The PDK used here is IHP SG13G2 with a modified .lib file: the timing, capacitance and power values were changed, while the .lef, .gds and wire RC files are unchanged. All results below are for the modified .lib, and differ from what the original PDK gives.

$ cat src/rtl/fu_execute_bank.sv
// Three-slot execute bank: ALU ops broadcast one cycle after issue; loads/stores share a
// single round-robin arbitrated memory port with at most one transaction in flight.
module fu_execute_bank #(
    parameter int unsigned AR_SIZE  = 6,
    parameter int unsigned FU_ARRAY = 3,
    parameter int unsigned XLEN     = 32
) (
    input  logic                        clk,
    input  logic                        rstn,
    input  logic [FU_ARRAY-1:0]         tunnel_in,
    input  logic [4*FU_ARRAY-1:0]       op_in,
    input  logic [AR_SIZE*FU_ARRAY-1:0] rd_in,
    input  logic [XLEN*FU_ARRAY-1:0]    rs1_value_in,
    input  logic [XLEN*FU_ARRAY-1:0]    rs2_value_in,
    input  logic [XLEN*FU_ARRAY-1:0]    imm_value_in,
    output logic [FU_ARRAY-1:0]         fu_ready_out,
    output logic                        FU0_flag_out,
    output logic                        FU1_flag_out,
    output logic                        FU2_flag_out,
    output logic [AR_SIZE-1:0]          reg_tag_from_FU0_out,
    output logic [AR_SIZE-1:0]          reg_tag_from_FU1_out,
    output logic [AR_SIZE-1:0]          reg_tag_from_FU2_out,
    output logic [XLEN-1:0]             reg_value_from_FU0_out,
    output logic [XLEN-1:0]             reg_value_from_FU1_out,
    output logic [XLEN-1:0]             reg_value_from_FU2_out,
    output logic                        mem_req_out,
    output logic                        mem_we_out,
    output logic [XLEN-1:0]             mem_addr_out,
    output logic [XLEN-1:0]             mem_wdata_out,
    output logic [3:0]                  mem_be_out,
    input  logic                        mem_gnt_in,
    input  logic                        mem_rvalid_in,
    input  logic [XLEN-1:0]             mem_rdata_in,
    output logic                        issue_err_out
);

    localparam logic [3:0] OpAdd  = 4'd1;
    localparam logic [3:0] OpAddi = 4'd2;
    localparam logic [3:0] OpLui  = 4'd3;
    localparam logic [3:0] OpOri  = 4'd4;
    localparam logic [3:0] OpXor  = 4'd5;
    localparam logic [3:0] OpSrai = 4'd6;
    localparam logic [3:0] OpLb   = 4'd7;
    localparam logic [3:0] OpLw   = 4'd8;
    localparam logic [3:0] OpSb   = 4'd9;
    localparam logic [3:0] OpSw   = 4'd10;

    typedef enum logic [1:0] {StIdle, StBcast, StMemReq, StMemWait} slot_st_e;

    slot_st_e            st_q   [FU_ARRAY];
    logic [3:0]          op_q   [FU_ARRAY];
    logic [AR_SIZE-1:0]  rd_q   [FU_ARRAY];
    logic [XLEN-1:0]     addr_q [FU_ARRAY];
    logic [XLEN-1:0]     sdata_q[FU_ARRAY];
    logic [FU_ARRAY-1:0] flag_q;
    logic [AR_SIZE-1:0]  tag_q  [FU_ARRAY];
    logic [XLEN-1:0]     val_q  [FU_ARRAY];

    logic [3:0]          op_s   [FU_ARRAY];
    logic [XLEN-1:0]     rs1_s  [FU_ARRAY];
    logic [XLEN-1:0]     rs2_s  [FU_ARRAY];
    logic [XLEN-1:0]     imm_s  [FU_ARRAY];
    logic [AR_SIZE-1:0]  rd_s   [FU_ARRAY];
    logic [XLEN-1:0]     alu_res[FU_ARRAY];
    logic [XLEN-1:0]     ld_val [FU_ARRAY];
    logic [FU_ARRAY-1:0] accept;
    logic [FU_ARRAY-1:0] is_alu;
    logic [FU_ARRAY-1:0] is_mem;

    logic [1:0] ptr_q;
    logic [1:0] mem_slot_q;
    logic [1:0] arb_idx;
    logic [2:0] cand;
    logic       arb_valid;
    logic       any_wait;
    logic       launch;
    logic [7:0] ld_byte;

    always_comb begin
        for (int i = 0; i < FU_ARRAY; i++) begin
            op_s[i]   = op_in[4*i +: 4];
            rd_s[i]   = rd_in[AR_SIZE*i +: AR_SIZE];
            rs1_s[i]  = rs1_value_in[XLEN*i +: XLEN];
            rs2_s[i]  = rs2_value_in[XLEN*i +: XLEN];
            imm_s[i]  = imm_value_in[XLEN*i +: XLEN];
            accept[i] = tunnel_in[i] & fu_ready_out[i];
            is_alu[i] = (op_s[i] >= OpAdd) && (op_s[i] <= OpSrai);
            is_mem[i] = (op_s[i] >= OpLb) && (op_s[i] <= OpSw);
            case (op_s[i])
                OpAdd:   alu_res[i] = rs1_s[i] + rs2_s[i];
                OpAddi:  alu_res[i] = rs1_s[i] + imm_s[i];
                OpLui:   alu_res[i] = imm_s[i];
                OpOri:   alu_res[i] = rs1_s[i] | imm_s[i];
                OpXor:   alu_res[i] = rs1_s[i] ^ imm_s[i];
                OpSrai:  alu_res[i] = XLEN'($signed(rs1_s[i]) >>> imm_s[i][4:0]);
                default: alu_res[i] = '0;
            endcase
            ld_byte   = mem_rdata_in[{addr_q[i][1:0], 3'b000} +: 8];
            ld_val[i] = (op_q[i] == OpLb) ? {{(XLEN-8){ld_byte[7]}}, ld_byte} : mem_rdata_in;
        end
    end

    // Round-robin search starting at ptr_q; new requests wait while a load is outstanding.
    always_comb begin
        arb_valid = 1'b0;
        arb_idx   = '0;
        any_wait  = 1'b0;
        cand      = '0;
        for (int k = 0; k < FU_ARRAY; k++) begin
            cand = {1'b0, ptr_q} + 3'(k);
            if (cand >= 3'(FU_ARRAY)) cand = cand - 3'(FU_ARRAY);
            if (!arb_valid && st_q[cand[1:0]] == StMemReq) begin
                arb_valid = 1'b1;
                arb_idx   = cand[1:0];
            end
            if (st_q[k] == StMemWait) any_wait = 1'b1;
        end
        launch = !mem_req_out && arb_valid && !any_wait;
    end

    always_ff @(posedge clk or negedge rstn) begin
        if (!rstn) begin
            for (int i = 0; i < FU_ARRAY; i++) begin
                st_q[i]    <= StIdle;
                op_q[i]    <= '0;
                rd_q[i]    <= '0;
                addr_q[i]  <= '0;
                sdata_q[i] <= '0;
                tag_q[i]   <= '0;
                val_q[i]   <= '0;
            end
            flag_q        <= '0;
            fu_ready_out  <= '1;
            issue_err_out <= 1'b0;
        end else begin
            for (int i = 0; i < FU_ARRAY; i++) begin
                flag_q[i] <= 1'b0;
                if (tunnel_in[i] && !fu_ready_out[i]) issue_err_out <= 1'b1;
                unique case (st_q[i])
                    StIdle, StBcast: begin
                        st_q[i] <= StIdle;
                        if (accept[i]) begin
                            op_q[i]    <= op_s[i];
                            rd_q[i]    <= rd_s[i];
                            addr_q[i]  <= rs1_s[i] + imm_s[i];
                            sdata_q[i] <= rs2_s[i];
                            if (is_alu[i]) begin
                                st_q[i]   <= StBcast;
                                flag_q[i] <= 1'b1;
                                tag_q[i]  <= rd_s[i];
                                val_q[i]  <= alu_res[i];
                            end else if (is_mem[i]) begin
                                st_q[i]         <= StMemReq;
                                fu_ready_out[i] <= 1'b0;
                            end
                        end
                    end
                    StMemReq: begin
                        if (mem_req_out && mem_gnt_in && mem_slot_q == 2'(i)) begin
                            if (op_q[i] == OpSb || op_q[i] == OpSw) begin
                                st_q[i]         <= StIdle;
                                fu_ready_out[i] <= 1'b1;
                            end else begin
                                st_q[i] <= StMemWait;
                            end
                        end
                    end
                    StMemWait: begin
                        if (mem_rvalid_in && mem_slot_q == 2'(i)) begin
                            st_q[i]         <= StBcast;
                            fu_ready_out[i] <= 1'b1;
                            flag_q[i]       <= 1'b1;
                            tag_q[i]        <= rd_q[i];
                            val_q[i]        <= ld_val[i];
                        end
                    end
                    default: st_q[i] <= StIdle;
                endcase
            end
        end
    end

    always_ff @(posedge clk or negedge rstn) begin
        if (!rstn) begin
            mem_req_out   <= 1'b0;
            mem_we_out    <= 1'b0;
            mem_addr_out  <= '0;
            mem_wdata_out <= '0;
            mem_be_out    <= '0;
            mem_slot_q    <= '0;
            ptr_q         <= '0;
        end else if (mem_req_out) begin
            if (mem_gnt_in) begin
                mem_req_out <= 1'b0;
                ptr_q       <= (mem_slot_q == 2'(FU_ARRAY-1)) ? 2'd0 : mem_slot_q + 2'd1;
            end
        end else if (launch) begin
            mem_req_out  <= 1'b1;
            mem_slot_q   <= arb_idx;
            mem_addr_out <= addr_q[arb_idx];
            mem_we_out   <= (op_q[arb_idx] == OpSb) || (op_q[arb_idx] == OpSw);
            case (op_q[arb_idx])
                OpSw: begin
                    mem_be_out    <= 4'b1111;
                    mem_wdata_out <= sdata_q[arb_idx];
                end
                OpSb: begin
                    mem_be_out    <= 4'b0001 << addr_q[arb_idx][1:0];
                    mem_wdata_out <= {(XLEN/8){sdata_q[arb_idx][7:0]}};
                end
                OpLb: begin
                    mem_be_out    <= 4'b0001 << addr_q[arb_idx][1:0];
                    mem_wdata_out <= '0;
                end
                default: begin
                    mem_be_out    <= 4'b1111;
                    mem_wdata_out <= '0;
                end
            endcase
        end
    end

    assign FU0_flag_out           = flag_q[0];
    assign FU1_flag_out           = flag_q[1];
    assign FU2_flag_out           = flag_q[2];
    assign reg_tag_from_FU0_out   = tag_q[0];
    assign reg_tag_from_FU1_out   = tag_q[1];
    assign reg_tag_from_FU2_out   = tag_q[2];
    assign reg_value_from_FU0_out = val_q[0];
    assign reg_value_from_FU1_out = val_q[1];
    assign reg_value_from_FU2_out = val_q[2];

endmodule

$ cat config.mk
export PLATFORM = ihp-sg13g2
export DESIGN_NAME = fu_execute_bank
export DESIGN_NICKNAME = d
export VERILOG_FILES = /design/src/rtl/fu_execute_bank.sv
export SDC_FILE = /design/constraint.sdc
export NUM_CORES = 2
export LEC_CHECK = 0
export BUFFER_PORTS_ARGS = -buffer_cell sg13g2_buf_2
export CORE_AREA = 20 20 470 473
export CTS_BUF_LIST = sg13g2_buf_16
export DETAILED_ROUTE_END_ITERATION = 7
export DIE_AREA = 0 0 490 493
export LIB_FILES = /design/modified/sg13g2_stdcell_typ_1p20V_25C.lib
export SYNTH_ARGS = -nofsm -noshare
export SYNTH_HDL_FRONTEND = slang
export SYNTH_SLANG_ARGS = --single-unit
$ cat constraint.sdc
create_clock -name clk -period 4 [get_ports clk]
set_clock_uncertainty 0.15 [all_clocks]
set_input_delay 0.8 -clock clk [delete_from_list [all_inputs] [get_ports clk]]
set_output_delay 0.8 -clock clk [all_outputs]
set_load 0.005 [all_outputs]
$ cat ihp-sg13g2_excerpts/config.mk
# Some lines of ihp-sg13g2/config.mk
# A value set with ?= is a default, which the design's own settings replace.
export DONT_USE_CELLS += \
sg13g2_lgcp_1 \
sg13g2_sighold \
sg13g2_slgcp_1 \
sg13g2_dfrbp_2
export IO_PLACER_V ?= Metal2
export IO_PLACER_H ?= Metal3
export MIN_ROUTING_LAYER    ?= Metal2
export MAX_ROUTING_LAYER    ?= Metal5
$ cat ihp-sg13g2_excerpts/tech.lef
# Some lines of ihp-sg13g2/lef/sg13g2_tech.lef
LAYER Metal1
  TYPE ROUTING ;
  DIRECTION HORIZONTAL ;
  PITCH 0.42 ;
  WIDTH 0.16 ;
END Metal1
LAYER Metal2
  TYPE ROUTING ;
  DIRECTION VERTICAL ;
  PITCH 0.48 ;
  WIDTH 0.20 ;
END Metal2
LAYER Metal3
  TYPE ROUTING ;
  DIRECTION HORIZONTAL ;
  PITCH 0.42 ;
  WIDTH 0.20 ;
END Metal3
LAYER Metal4
  TYPE ROUTING ;
  DIRECTION VERTICAL ;
  PITCH 0.48 ;
  WIDTH 0.20 ;
END Metal4
LAYER Metal5
  TYPE ROUTING ;
  DIRECTION HORIZONTAL ;
  PITCH 0.42 ;
  WIDTH 0.20 ;
END Metal5
# Some lines of ihp-sg13g2/lef/sg13g2_stdcell.lef
SITE CoreSite
  CLASS CORE ;
  SIZE 0.48 BY 3.78 ;
END CoreSite
$ cat ihp-sg13g2_excerpts/setRC.tcl
# Some lines of ihp-sg13g2/setRC.tcl
# kohm/um and pF/um, for estimates until the routed wires are extracted.
set_layer_rc -layer Metal2 -resistance 2.53519E-03 -capacitance 1.69121E-04
set_layer_rc -layer Metal3 -resistance 1.54329E-03 -capacitance 1.82832E-04
set_layer_rc -layer Metal4 -resistance 6.31424E-04 -capacitance 1.66454E-04
set_layer_rc -layer Metal5 -resistance 6.84051E-04 -capacitance 8.57431E-05
set_wire_rc -signal -resistance 2.07259E-03 -capacitance 1.73072E-04
set_wire_rc -clock -resistance 2.48603E-03 -capacitance 1.44812E-04
$ cat ihp-sg13g2_excerpts/modified/cells.lib
/* modified .lib (not the original values) */
/* An excerpt, not the whole library; the values are the modified ones that the flow read. Cells:
   for some kinds of gate, the type with the most instances after synthesis. Some cells of the worst
   setup path after layout are included. Some of that path's arcs have their delay table, with only
   the index points near the path's slews and loads. Of an arc's conditions, only those that set its
   delay on the path are kept. The other tables are samples, cut to their first index points. Other
   cells, attributes and tables are omitted. */
/* /design/modified/sg13g2_stdcell_typ_1p20V_25C.lib (modified) */
library (sg13g2_stdcell_typ_1p20V_25C) {
  delay_model : table_lookup;
  capacitive_load_unit (1,pf);
  leakage_power_unit : "1pW";
  time_unit : "1ns";
  voltage_unit : "1V";
  input_threshold_pct_fall : 50;
  input_threshold_pct_rise : 50;
  nom_voltage : 1.2;
  output_threshold_pct_fall : 50;
  output_threshold_pct_rise : 50;
  slew_lower_threshold_pct_fall : 20;
  slew_lower_threshold_pct_rise : 20;
  slew_upper_threshold_pct_fall : 80;
  slew_upper_threshold_pct_rise : 80;
  power_lut_template (POWER_7x7ds1) {
    variable_1 : input_transition_time;
    variable_2 : total_output_net_capacitance;
  }
  lu_table_template (TIMING_DELAY_7x7ds1) {
    variable_1 : input_net_transition;
    variable_2 : total_output_net_capacitance;
  }
  power_lut_template (passive_POWER_7x1ds1) {
    variable_1 : input_transition_time;
  }
  cell (sg13g2_a21oi_1) {
    area : 9.072;
    cell_leakage_power : 72.1205;
    pin (Y) {
      direction : "output";
      function : "!((A1*A2)+B1)";
    }
    pin (A1) {
      direction : "input";
      capacitance : 0.00274267;
    }
    pin (A2) {
      direction : "input";
      capacitance : 0.00277504;
    }
    pin (B1) {
      direction : "input";
      capacitance : 0.00261924;
    }
  }
  cell (sg13g2_a221oi_1) {
    area : 14.5152;
    pin (Y) {
      direction : "output";
      function : "!((A1*A2)+(B1*B2)+C1)";
      timing () {
        related_pin : "A2";
        timing_sense : negative_unate;
        timing_type : combinational;
        when : "(A1 * B1 * !B2 * !C1)";
        cell_rise (TIMING_DELAY_7x7ds1) {
          index_1 ("0.0186, 0.0966");
          index_2 ("0.001, 0.0234");
          values ( \
            "0.134042, 0.359655", \
            "0.168243, 0.395277" \
          );
        }
      }
    }
    pin (A1) {
      direction : "input";
      capacitance : 0.00269956;
    }
    pin (A2) {
      direction : "input";
      capacitance : 0.00273225;
    }
    pin (B1) {
      direction : "input";
      capacitance : 0.00266132;
    }
    pin (B2) {
      direction : "input";
      capacitance : 0.00274874;
    }
    pin (C1) {
      direction : "input";
      capacitance : 0.00259887;
    }
  }
  cell (sg13g2_and2_1) {
    area : 9.072;
    cell_leakage_power : 83.9421;
    pin (X) {
      direction : "output";
      function : "(A*B)";
    }
    pin (A) {
      direction : "input";
      capacitance : 0.0022883;
    }
    pin (B) {
      direction : "input";
      capacitance : 0.00228251;
    }
  }
  cell (sg13g2_and3_1) {
    area : 12.7008;
    pin (X) {
      direction : "output";
      function : "(A*B*C)";
      timing () {
        related_pin : "B";
        timing_sense : positive_unate;
        timing_type : combinational;
        cell_rise (TIMING_DELAY_7x7ds1) {
          index_1 ("0.0186, 0.0966");
          index_2 ("0.0234, 0.039");
          values ( \
            "0.186792, 0.233984", \
            "0.220387, 0.267619" \
          );
        }
      }
    }
    pin (A) {
      direction : "input";
      capacitance : 0.00228215;
    }
    pin (B) {
      direction : "input";
      capacitance : 0.00226297;
    }
    pin (C) {
      direction : "input";
      capacitance : 0.00227023;
    }
  }
  cell (sg13g2_buf_1) {
    area : 7.2576;
    cell_leakage_power : 48.5395;
    pin (X) {
      direction : "output";
      function : "A";
      timing () {
        related_pin : "A";
        timing_sense : positive_unate;
        timing_type : combinational;
        cell_fall (TIMING_DELAY_7x7ds1) {
          index_1 ("0.0186, 0.0966, 0.174");
          index_2 ("0.0234, 0.039, 0.0648");
          values ( \
            "0.0744448, 0.0985141, 0.138116", \
            "0.0980738, 0.122189, 0.161822", \
            "0.11279, 0.13698, 0.176719" \
          );
        }
      }
    }
    pin (A) {
      direction : "input";
      capacitance : 0.00194652;
    }
  }
  cell (sg13g2_dfrbpq_1) {
    area : 48.9888;
    cell_leakage_power : 347.151;
    pin (Q) {
      direction : "output";
      function : "IQ";
      timing () {
        related_pin : "CLK";
        timing_sense : non_unate;
        timing_type : rising_edge;
        cell_rise (TIMING_DELAY_7x7ds1) {
          index_1 ("0.0186, 0.0966");
          index_2 ("0.001, 0.0234");
          values ( \
            "0.148496, 0.210478", \
            "0.184189, 0.246717" \
          );
        }
      }
    }
    pin (CLK) {
      direction : "input";
      capacitance : 0.00191108;
      internal_power () {
        rise_power (passive_POWER_7x1ds1) {
          index_1 ("0.0186, 0.0966, 0.174");
          values ( \
            "0.00762229, 0.00735574, 0.00737396" \
          );
        }
      }
    }
    pin (D) {
      direction : "input";
      capacitance : 0.000979538;
    }
    pin (RESET_B) {
      direction : "input";
      capacitance : 0.0035098;
    }
    ff (IQ,IQN) {
      clear : "RESET_B'";
      clocked_on : "CLK";
      next_state : "D";
    }
  }
  cell (sg13g2_inv_1) {
    area : 5.4432;
    cell_leakage_power : 51.6626;
    pin (Y) {
      direction : "output";
      function : "!(A)";
      timing () {
        related_pin : "A";
        timing_sense : negative_unate;
        timing_type : combinational;
        cell_rise (TIMING_DELAY_7x7ds1) {
          index_1 ("0.0186, 0.0966, 0.174");
          index_2 ("0.001, 0.0234");
          values ( \
            "0.0211816, 0.0874438", \
            "0.0410284, 0.1312", \
            "0.0509431, 0.165861" \
          );
        }
      }
    }
    pin (A) {
      direction : "input";
      capacitance : 0.0028101;
    }
  }
  cell (sg13g2_mux2_1) {
    area : 18.144;
    cell_leakage_power : 110.853;
    pin (X) {
      direction : "output";
      function : "(!S*A0)+(S*A1)";
      timing () {
        related_pin : "A0";
        timing_sense : positive_unate;
        timing_type : combinational;
        cell_rise (TIMING_DELAY_7x7ds1) {
          index_1 ("0.0186, 0.0966");
          index_2 ("0.001, 0.0234");
          values ( \
            "0.0979808, 0.185564", \
            "0.142025, 0.230021" \
          );
        }
      }
      internal_power () {
        related_pin : "S";
        rise_power (POWER_7x7ds1) {
          index_1 ("0.0186, 0.0966, 0.174");
          index_2 ("0.001, 0.0234");
          values ( \
            "0.00825986, 0.00860621", \
            "0.00817674, 0.00850552", \
            "0.00814835, 0.0084127" \
          );
        }
      }
    }
    pin (A0) {
      direction : "input";
      capacitance : 0.00236347;
    }
    pin (A1) {
      direction : "input";
      capacitance : 0.00245192;
    }
    pin (S) {
      direction : "input";
      capacitance : 0.00429276;
    }
  }
  cell (sg13g2_nand2_1) {
    area : 7.2576;
    cell_leakage_power : 36.5605;
    pin (Y) {
      direction : "output";
      function : "!(A*B)";
    }
    pin (A) {
      direction : "input";
      capacitance : 0.00277049;
    }
    pin (B) {
      direction : "input";
      capacitance : 0.002859;
    }
  }
  cell (sg13g2_nand4_1) {
    area : 10.8864;
    pin (Y) {
      direction : "output";
      function : "!(A*B*C*D)";
      timing () {
        related_pin : "A";
        timing_sense : negative_unate;
        timing_type : combinational;
        cell_fall (TIMING_DELAY_7x7ds1) {
          index_1 ("0.0186, 0.0966");
          index_2 ("0.001, 0.0234");
          values ( \
            "0.0605707, 0.250383", \
            "0.0882808, 0.285671" \
          );
        }
      }
    }
    pin (A) {
      direction : "input";
      capacitance : 0.00275619;
    }
    pin (B) {
      direction : "input";
      capacitance : 0.00288993;
    }
    pin (C) {
      direction : "input";
      capacitance : 0.00290791;
    }
    pin (D) {
      direction : "input";
      capacitance : 0.00287937;
    }
  }
  cell (sg13g2_nor2_1) {
    area : 7.2576;
    cell_leakage_power : 72.9727;
    pin (Y) {
      direction : "output";
      function : "!(A+B)";
      timing () {
        related_pin : "A";
        timing_sense : negative_unate;
        timing_type : combinational;
        cell_fall (TIMING_DELAY_7x7ds1) {
          index_1 ("0.0966, 0.174, 0.3294");
          index_2 ("0.001, 0.0234");
          values ( \
            "0.061724, 0.147896", \
            "0.0798155, 0.190374", \
            "0.104029, 0.25446" \
          );
        }
      }
    }
    pin (A) {
      direction : "input";
      capacitance : 0.00261498;
    }
    pin (B) {
      direction : "input";
      capacitance : 0.00251039;
    }
  }
  cell (sg13g2_o21ai_1) {
    area : 9.072;
    cell_leakage_power : 73.4512;
    pin (Y) {
      direction : "output";
      function : "!((A1+A2)*B1)";
      timing () {
        related_pin : "A1";
        timing_sense : negative_unate;
        timing_type : combinational;
        cell_rise (TIMING_DELAY_7x7ds1) {
          index_1 ("0.0966, 0.174");
          index_2 ("0.001, 0.0234, 0.039");
          values ( \
            "0.107744, 0.289316, 0.410949", \
            "0.128689, 0.320654, 0.442733" \
          );
        }
      }
      internal_power () {
        related_pin : "B1";
        rise_power (POWER_7x7ds1) {
          index_1 ("0.0186, 0.0966, 0.174");
          index_2 ("0.001, 0.0234");
          values ( \
            "0.00113925, 0.00148473", \
            "0.00103608, 0.00132595", \
            "0.00113583, 0.00122864" \
          );
        }
      }
    }
    pin (A1) {
      direction : "input";
      capacitance : 0.00269724;
    }
    pin (A2) {
      direction : "input";
      capacitance : 0.00267248;
    }
    pin (B1) {
      direction : "input";
      capacitance : 0.0025677;
    }
  }
  cell (sg13g2_or2_1) {
    area : 9.072;
    cell_leakage_power : 54.0006;
    pin (X) {
      direction : "output";
      function : "(A+B)";
    }
    pin (A) {
      direction : "input";
      capacitance : 0.00241938;
    }
    pin (B) {
      direction : "input";
      capacitance : 0.00225118;
    }
  }
  cell (sg13g2_or4_1) {
    area : 14.5152;
    pin (X) {
      direction : "output";
      function : "(A+B+C+D)";
      timing () {
        related_pin : "B";
        timing_sense : positive_unate;
        timing_type : combinational;
        cell_rise (TIMING_DELAY_7x7ds1) {
          index_1 ("0.0966, 0.174, 0.3294, 0.6408");
          index_2 ("0.001, 0.0234");
          values ( \
            "0.0940679, 0.153768", \
            "0.11872, 0.179457", \
            "0.154589, 0.2176", \
            "0.205521, 0.274371" \
          );
        }
      }
    }
    pin (A) {
      direction : "input";
      capacitance : 0.00253609;
    }
    pin (B) {
      direction : "input";
      capacitance : 0.00244721;
    }
    pin (C) {
      direction : "input";
      capacitance : 0.0024151;
    }
    pin (D) {
      direction : "input";
      capacitance : 0.00233464;
    }
  }
  cell (sg13g2_xnor2_1) {
    area : 14.5152;
    cell_leakage_power : 163.604;
    pin (Y) {
      direction : "output";
      function : "!(A^B)";
      timing () {
        related_pin : "A";
        timing_sense : non_unate;
        timing_type : combinational;
        cell_rise (TIMING_DELAY_7x7ds1) {
          index_1 ("0.0186, 0.0966");
          index_2 ("0.001, 0.0234");
          values ( \
            "0.0489565, 0.167773", \
            "0.073744, 0.196725" \
          );
        }
      }
    }
    pin (A) {
      direction : "input";
      capacitance : 0.00466609;
    }
    pin (B) {
      direction : "input";
      capacitance : 0.0042233;
    }
  }
}
(results with the modified .lib)
== The excerpt's cells in the synthesized netlist ==
Cells by type
  buf_1: number 766, area of all instances 5559.3 um^2
  o21ai_1: number 673, area of all instances 6105.5 um^2
  nor2_1: number 529, area of all instances 3839.3 um^2
  nand2_1: number 465, area of all instances 3374.8 um^2
  mux2_1: number 433, area of all instances 7856.4 um^2
  dfrbpq_1: number 423, area of all instances 20722.3 um^2
  a21oi_1: number 392, area of all instances 3556.2 um^2
  xnor2_1: number 267, area of all instances 3875.6 um^2
  a221oi_1: number 202, area of all instances 2932.1 um^2
  inv_1: number 171, area of all instances 930.8 um^2
  and2_1: number 95, area of all instances 861.8 um^2
  or2_1: number 43, area of all instances 390.1 um^2
  nand4_1: number 34, area of all instances 370.1 um^2
  or4_1: number 29, area of all instances 420.9 um^2
  and3_1: number 22, area of all instances 279.4 um^2
  other types (20): number 822, area of all instances 9329.6 um^2
  total: number 5366, area of all instances 70404.1 um^2

== Worst setup path after layout, arc by arc ==
Loads are pin plus wire capacitance. Wire resistance can move a delay away from a plain table lookup.
Launch
  path kind: in2reg
  arrival at the input port: 0.8000 ns
Arcs
  buf_2: arc A -> X, transitions fall -> fall, wire delay to the input 0.0000 ns, input transition 0.0001 ns, fanout 5, load capacitance 0.0517 pF, arc delay 0.0804 ns
  a21o_1: arc A2 -> X, transitions fall -> fall, wire delay to the input 0.0035 ns, input transition 0.0611 ns, fanout 2, load capacitance 0.0072 pF, arc delay 0.1533 ns
  a221oi_1: arc B1 -> Y, transitions fall -> rise, wire delay to the input 0.0001 ns, input transition 0.0438 ns, fanout 2, load capacitance 0.0069 pF, arc delay 0.1779 ns
  o21ai_1: arc A2 -> Y, transitions rise -> fall, wire delay to the input 0.0001 ns, input transition 0.1721 ns, fanout 2, load capacitance 0.0077 pF, arc delay 0.1257 ns
  a221oi_1: arc B1 -> Y, transitions fall -> rise, wire delay to the input 0.0001 ns, input transition 0.0795 ns, fanout 2, load capacitance 0.0101 pF, arc delay 0.2248 ns
  or4_1: arc B -> X, transitions rise -> rise, wire delay to the input 0.0001 ns, input transition 0.2142 ns, fanout 2, load capacitance 0.0064 pF, arc delay 0.1427 ns
  and3_1: arc B -> X, transitions rise -> rise, wire delay to the input 0.0000 ns, input transition 0.0366 ns, fanout 5, load capacitance 0.0263 pF, arc delay 0.2030 ns
  nor3_2: arc B -> Y, transitions rise -> fall, wire delay to the input 0.0003 ns, input transition 0.1280 ns, fanout 1, load capacitance 0.0065 pF, arc delay 0.0827 ns
  nor4_2: arc A -> Y, transitions fall -> rise, wire delay to the input 0.0001 ns, input transition 0.0509 ns, fanout 1, load capacitance 0.0029 pF, arc delay 0.1601 ns
  buf_2: arc A -> X, transitions rise -> rise, wire delay to the input 0.0000 ns, input transition 0.1088 ns, fanout 2, load capacitance 0.0258 pF, arc delay 0.0933 ns
  nand4_1: arc A -> Y, transitions rise -> fall, wire delay to the input 0.0012 ns, input transition 0.0442 ns, fanout 1, load capacitance 0.0071 pF, arc delay 0.1220 ns
  buf_1: arc A -> X, transitions fall -> fall, wire delay to the input 0.0001 ns, input transition 0.1512 ns, fanout 4, load capacitance 0.0315 pF, arc delay 0.1203 ns
  a221oi_1: arc B1 -> Y, transitions fall -> rise, wire delay to the input 0.0012 ns, input transition 0.0721 ns, fanout 2, load capacitance 0.0092 pF, arc delay 0.2126 ns
  a221oi_1: arc C1 -> Y, transitions rise -> fall, wire delay to the input 0.0001 ns, input transition 0.2010 ns, fanout 3, load capacitance 0.0148 pF, arc delay 0.1454 ns
  o21ai_1: arc A1 -> Y, transitions fall -> rise, wire delay to the input 0.0002 ns, input transition 0.1506 ns, fanout 2, load capacitance 0.0068 pF, arc delay 0.1713 ns
  o21ai_1: arc B1 -> Y, transitions rise -> fall, wire delay to the input 0.0000 ns, input transition 0.1261 ns, fanout 4, load capacitance 0.0134 pF, arc delay 0.1389 ns
  a21o_1: arc A2 -> X, transitions fall -> fall, wire delay to the input 0.0001 ns, input transition 0.1180 ns, fanout 1, load capacitance 0.0032 pF, arc delay 0.1628 ns
  a21o_1: arc A2 -> X, transitions fall -> fall, wire delay to the input 0.0000 ns, input transition 0.0322 ns, fanout 1, load capacitance 0.0045 pF, arc delay 0.1312 ns
  a221oi_1: arc A2 -> Y, transitions fall -> rise, wire delay to the input 0.0000 ns, input transition 0.0356 ns, fanout 1, load capacitance 0.0062 pF, arc delay 0.1941 ns
  nor2_1: arc A -> Y, transitions rise -> fall, wire delay to the input 0.0001 ns, input transition 0.1645 ns, fanout 1, load capacitance 0.0022 pF, arc delay 0.0834 ns
At the end point
  arrival time: 3.7336 ns
  required time: 3.9250 ns
  path slack: 0.1914 ns

(results with the modified .lib)
==> metrics.cfg <==
[outcome]
status=complete, no violations

[synthesis]
netlist_area_um2=70400
synth_top_area_share_pct=29.4
yosys.area.top_type=dfrbpq_1
syn_area_per_cell_um2=13.1
ys_seq_area_share_pct=29.4
yosysWarnings=1
synthCells=5366
synth_fp_nets=5723
yosysUniqueCellTypes=35
ys_top_cells_by_area=dfrbpq_1 (29%), mux2_1 (11%), o21ai_1 (8.7%)
synth_seq_cells=423

[placed_design]
placedCellCount=5729
gp_congestion=0.595
postPlaceCellArea_um2=73900
io_buffers=547
dp_hpwl_um=212000

[clocking]
clk_pin_slew_ns=0.02
clockRootBuffer=buf_16
numCtsBuffers=63
clockBufferDepth=3
cts_tree=done
cts_num_sinks=423
htree_levels=3
worstSkewPairLatency_ns=0.20

[setup_path]
rr_endpoint=mem_wdata_out[0]
crit_end=reg_value_from_FU1_out[30]
crit_required_ns=3.93
critical_path_class=input pin to flop
path_common_cell=a221oi_1
path_max_fanout=5
start_kind=input pin
rr_startpoint=st_q[5]
crit_cells=20
r2r_cells=12
startpoint=rs2_value_in[32]
arrival_ns=3.73
crit_path_end_kind=flop
cp_slowest_stage_delay_ns=0.22
cp_cell_sequence=buf_2 > a21o_1 > a221oi_1 > o21ai_1 > a221oi_1 > or4_1 > and3_1 > nor3_2 > nor4_2 > buf_2 > nand4_1 > buf_1 > a221oi_1 > a221oi_1 > o21ai_1 > o21ai_1 > a21o_1 > a21o_1 > a221oi_1 > nor2_1
r2r_slack_ns=1.14
crit_family=compound AO/OA/AOI/OAI gates
path_buf_inv=3
cp_slowest_cell=a221oi_1

[drt]
route.detailed.drc=0
first_iter_violations=3847
metal4_length_um=20300
wl_metal2_um=110000
wl_metal3_um=117000
vias=41900
ant_nets=0
avgViaCountPerCell=7.22
finalWirelength_um=249000
wire_per_inst_um=42.8
drt_pass1_iterations=5

[grt]
grt_pass1_wl_um=341000
grt_antenna_before_repair=0
grt_max_degree=9
overflow=0
grt_pass1_vias=39600
grt_usage_pct=12.7

[die]
die_y_um=493
taps=0
core-area_um2=202000
initial_utilization_pct=34.8
dieArea_um2=242000
die_w_um=490
rows=119
io_pins=548

[power]
leakagePower_nw=3540
vdd_drop_max_uv=6170
powerDensity_nw_per_um2=163

[final_layout]
syn2layout_area_growth_pct=9.28
n_antenna_cell=0
final_cell_area_um2=76900
stdcell_count=5801
nets=6155
n_fill_cell=13100
layout_commonest_cell=o21ai_1
regArea_um2=20700
final_util_pct=38.0
multiInputGateArea_um2=42900
layout_common_cells=o21ai_1 (673), buf_1 (600), buf_2 (558), nor2_1 (529), nand2_1 (465)
drive_gt1_share_pct=10.9

[sta]
max_slew_margin_pct=75.7
drv_fanout=0
fmax_mhz=263
hold_viol_final=0
min_period_ns=3.81
slew_viol_final=0
worst_slew_pin_slew_ns=0.609
hold_ws_ns=0.119
fin_crit_sh_pct=95.2
setup_viol=0

[run]
maxCapViolCount=0

[hold_path]
hold_path_class=flop to flop
min_from=reg_tag_from_FU0_out[3]

[repair_timing]
item,in CTS,in global routing
resized for setup,0,0
setup endpoints to repair,0,3
setup buffers,0,4
hold buffers,0,0
[stage by stage]
stage / worst slack (ns) / TNS [ns] / power, mW
2_1_floorplan: 0.530 / 0 / 7.40
3_3_place_gp: -0.0720 / -0.111 / 9.38
3_5_place_dp: -0.121 / -0.304 / 9.44
4_1_cts: 0.128 / 0 / 12.4
5_1_grt: -0.00464 / -0.00675 / 13.1
6_report: 0.191 / 0 / 12.5
[how the worst min path moves through the flow]
stage	endpoint	slack [ns]	depth (start not counted)
after floorplan	sdata_q[70]	0.10	2
after global placement	reg_tag_from_FU1_out[2]	0.11	2
after detailed placement	mem_addr_out[1]	0.12	2
after CTS	reg_tag_from_FU0_out[3]	0.12	2
after global routing	reg_value_from_FU0_out[5]	0.13	2
final	reg_tag_from_FU0_out[3]	0.12	2
[worst register-to-register path, stage by stage (launching register included)]
cell	delay [ns]
dfrbpq_1	0.23
nand2b_1	0.22
a21oi_1	0.16
o21ai_1	0.11
nand2b_1	0.15
buf_1	0.14
mux2_1	0.26
nand2b_1	0.14
nand3b_1	0.49
a21oi_1	0.38
buf_1	0.17
a22oi_1	0.09
inv_1	0.06
[per-layer routing]
| metal | track usage (%) | share of wire, % |
|---|---|---|
| Metal2 | 28.9 | 44 |
| Metal4 | 1.02 | 8.2 |
| Metal5 | 0.0167 | 0.29 |
| Metal3 | 21.7 | 47 |
[flip-flops by register name (all words and copies together) (netlist names), 12 cells and up]
register,count
reg_value_from_FU0_out,32
reg_value_from_FU2_out,32
rd_q,18
reg_value_from_FU1_out,32
op_q,12
mem_addr_out,32
mem_wdata_out,32
addr_q,96
sdata_q,96
[synthesized netlist by cell type]
| cell type | number |
|---|---|
| or2_1 | 43 |
| and3_1 | 22 |
| or3_1 | 10 |
| nand2b_1 | 62 |
| buf_4 | 4 |
| a22oi_1 | 97 |
| nor2_2 | 1 |
| nor4_2 | 1 |
| nor2b_1 | 65 |
| a221oi_1 | 202 |
| nand3_1 | 87 |
| a21o_1 | 162 |
| and4_1 | 3 |
| dfrbpq_1 | 423 |
| buf_8 | 3 |
| xor2_1 | 97 |
| nor3_1 | 133 |
| nor4_1 | 43 |
| mux4_1 | 9 |
| or4_1 | 29 |
| a21oi_1 | 392 |
| and3_2 | 1 |
| mux2_1 | 433 |
| buf_2 | 18 |
| o21ai_1 | 673 |
| nor3_2 | 3 |
| nor2_1 | 529 |
| xnor2_1 | 267 |
| a21oi_2 | 2 |
| inv_1 | 171 |
| and2_1 | 95 |
| buf_1 | 766 |
| nand3b_1 | 21 |
| nand4_1 | 34 |
| nand2_1 | 465 |
[final cells by class]
class                      instances  share of cell area, %
multi-input combinational       3981                   55.8
clock buffer                      65                   3.83
timing repair buffer            1158                   12.2
clock inverter                     3                 0.0283
sequential                       423                   26.9
inverter                         171                   1.21
[report_power, final]
| part | switching [mW] | internal, mW | total, mW |
|---|---|---|---|
| logic | 2.91 | 1.47 | 4.38 |
| registers | 0.388 | 4.78 | 5.17 |
| clock network | 1.16 | 1.80 | 2.97 |
[logic make-up after synthesis]
family | after synthesis | synth area share (%)
simple gates | 1647 | 19.4
mux | 442 | 11.6
buf+inv | 962 | 9.63
compound gates | 1528 | 22.3
xor+xnor | 364 | 7.50
flops | 423 | 29.4
Note: power is estimated with default switching activity, not from simulation.
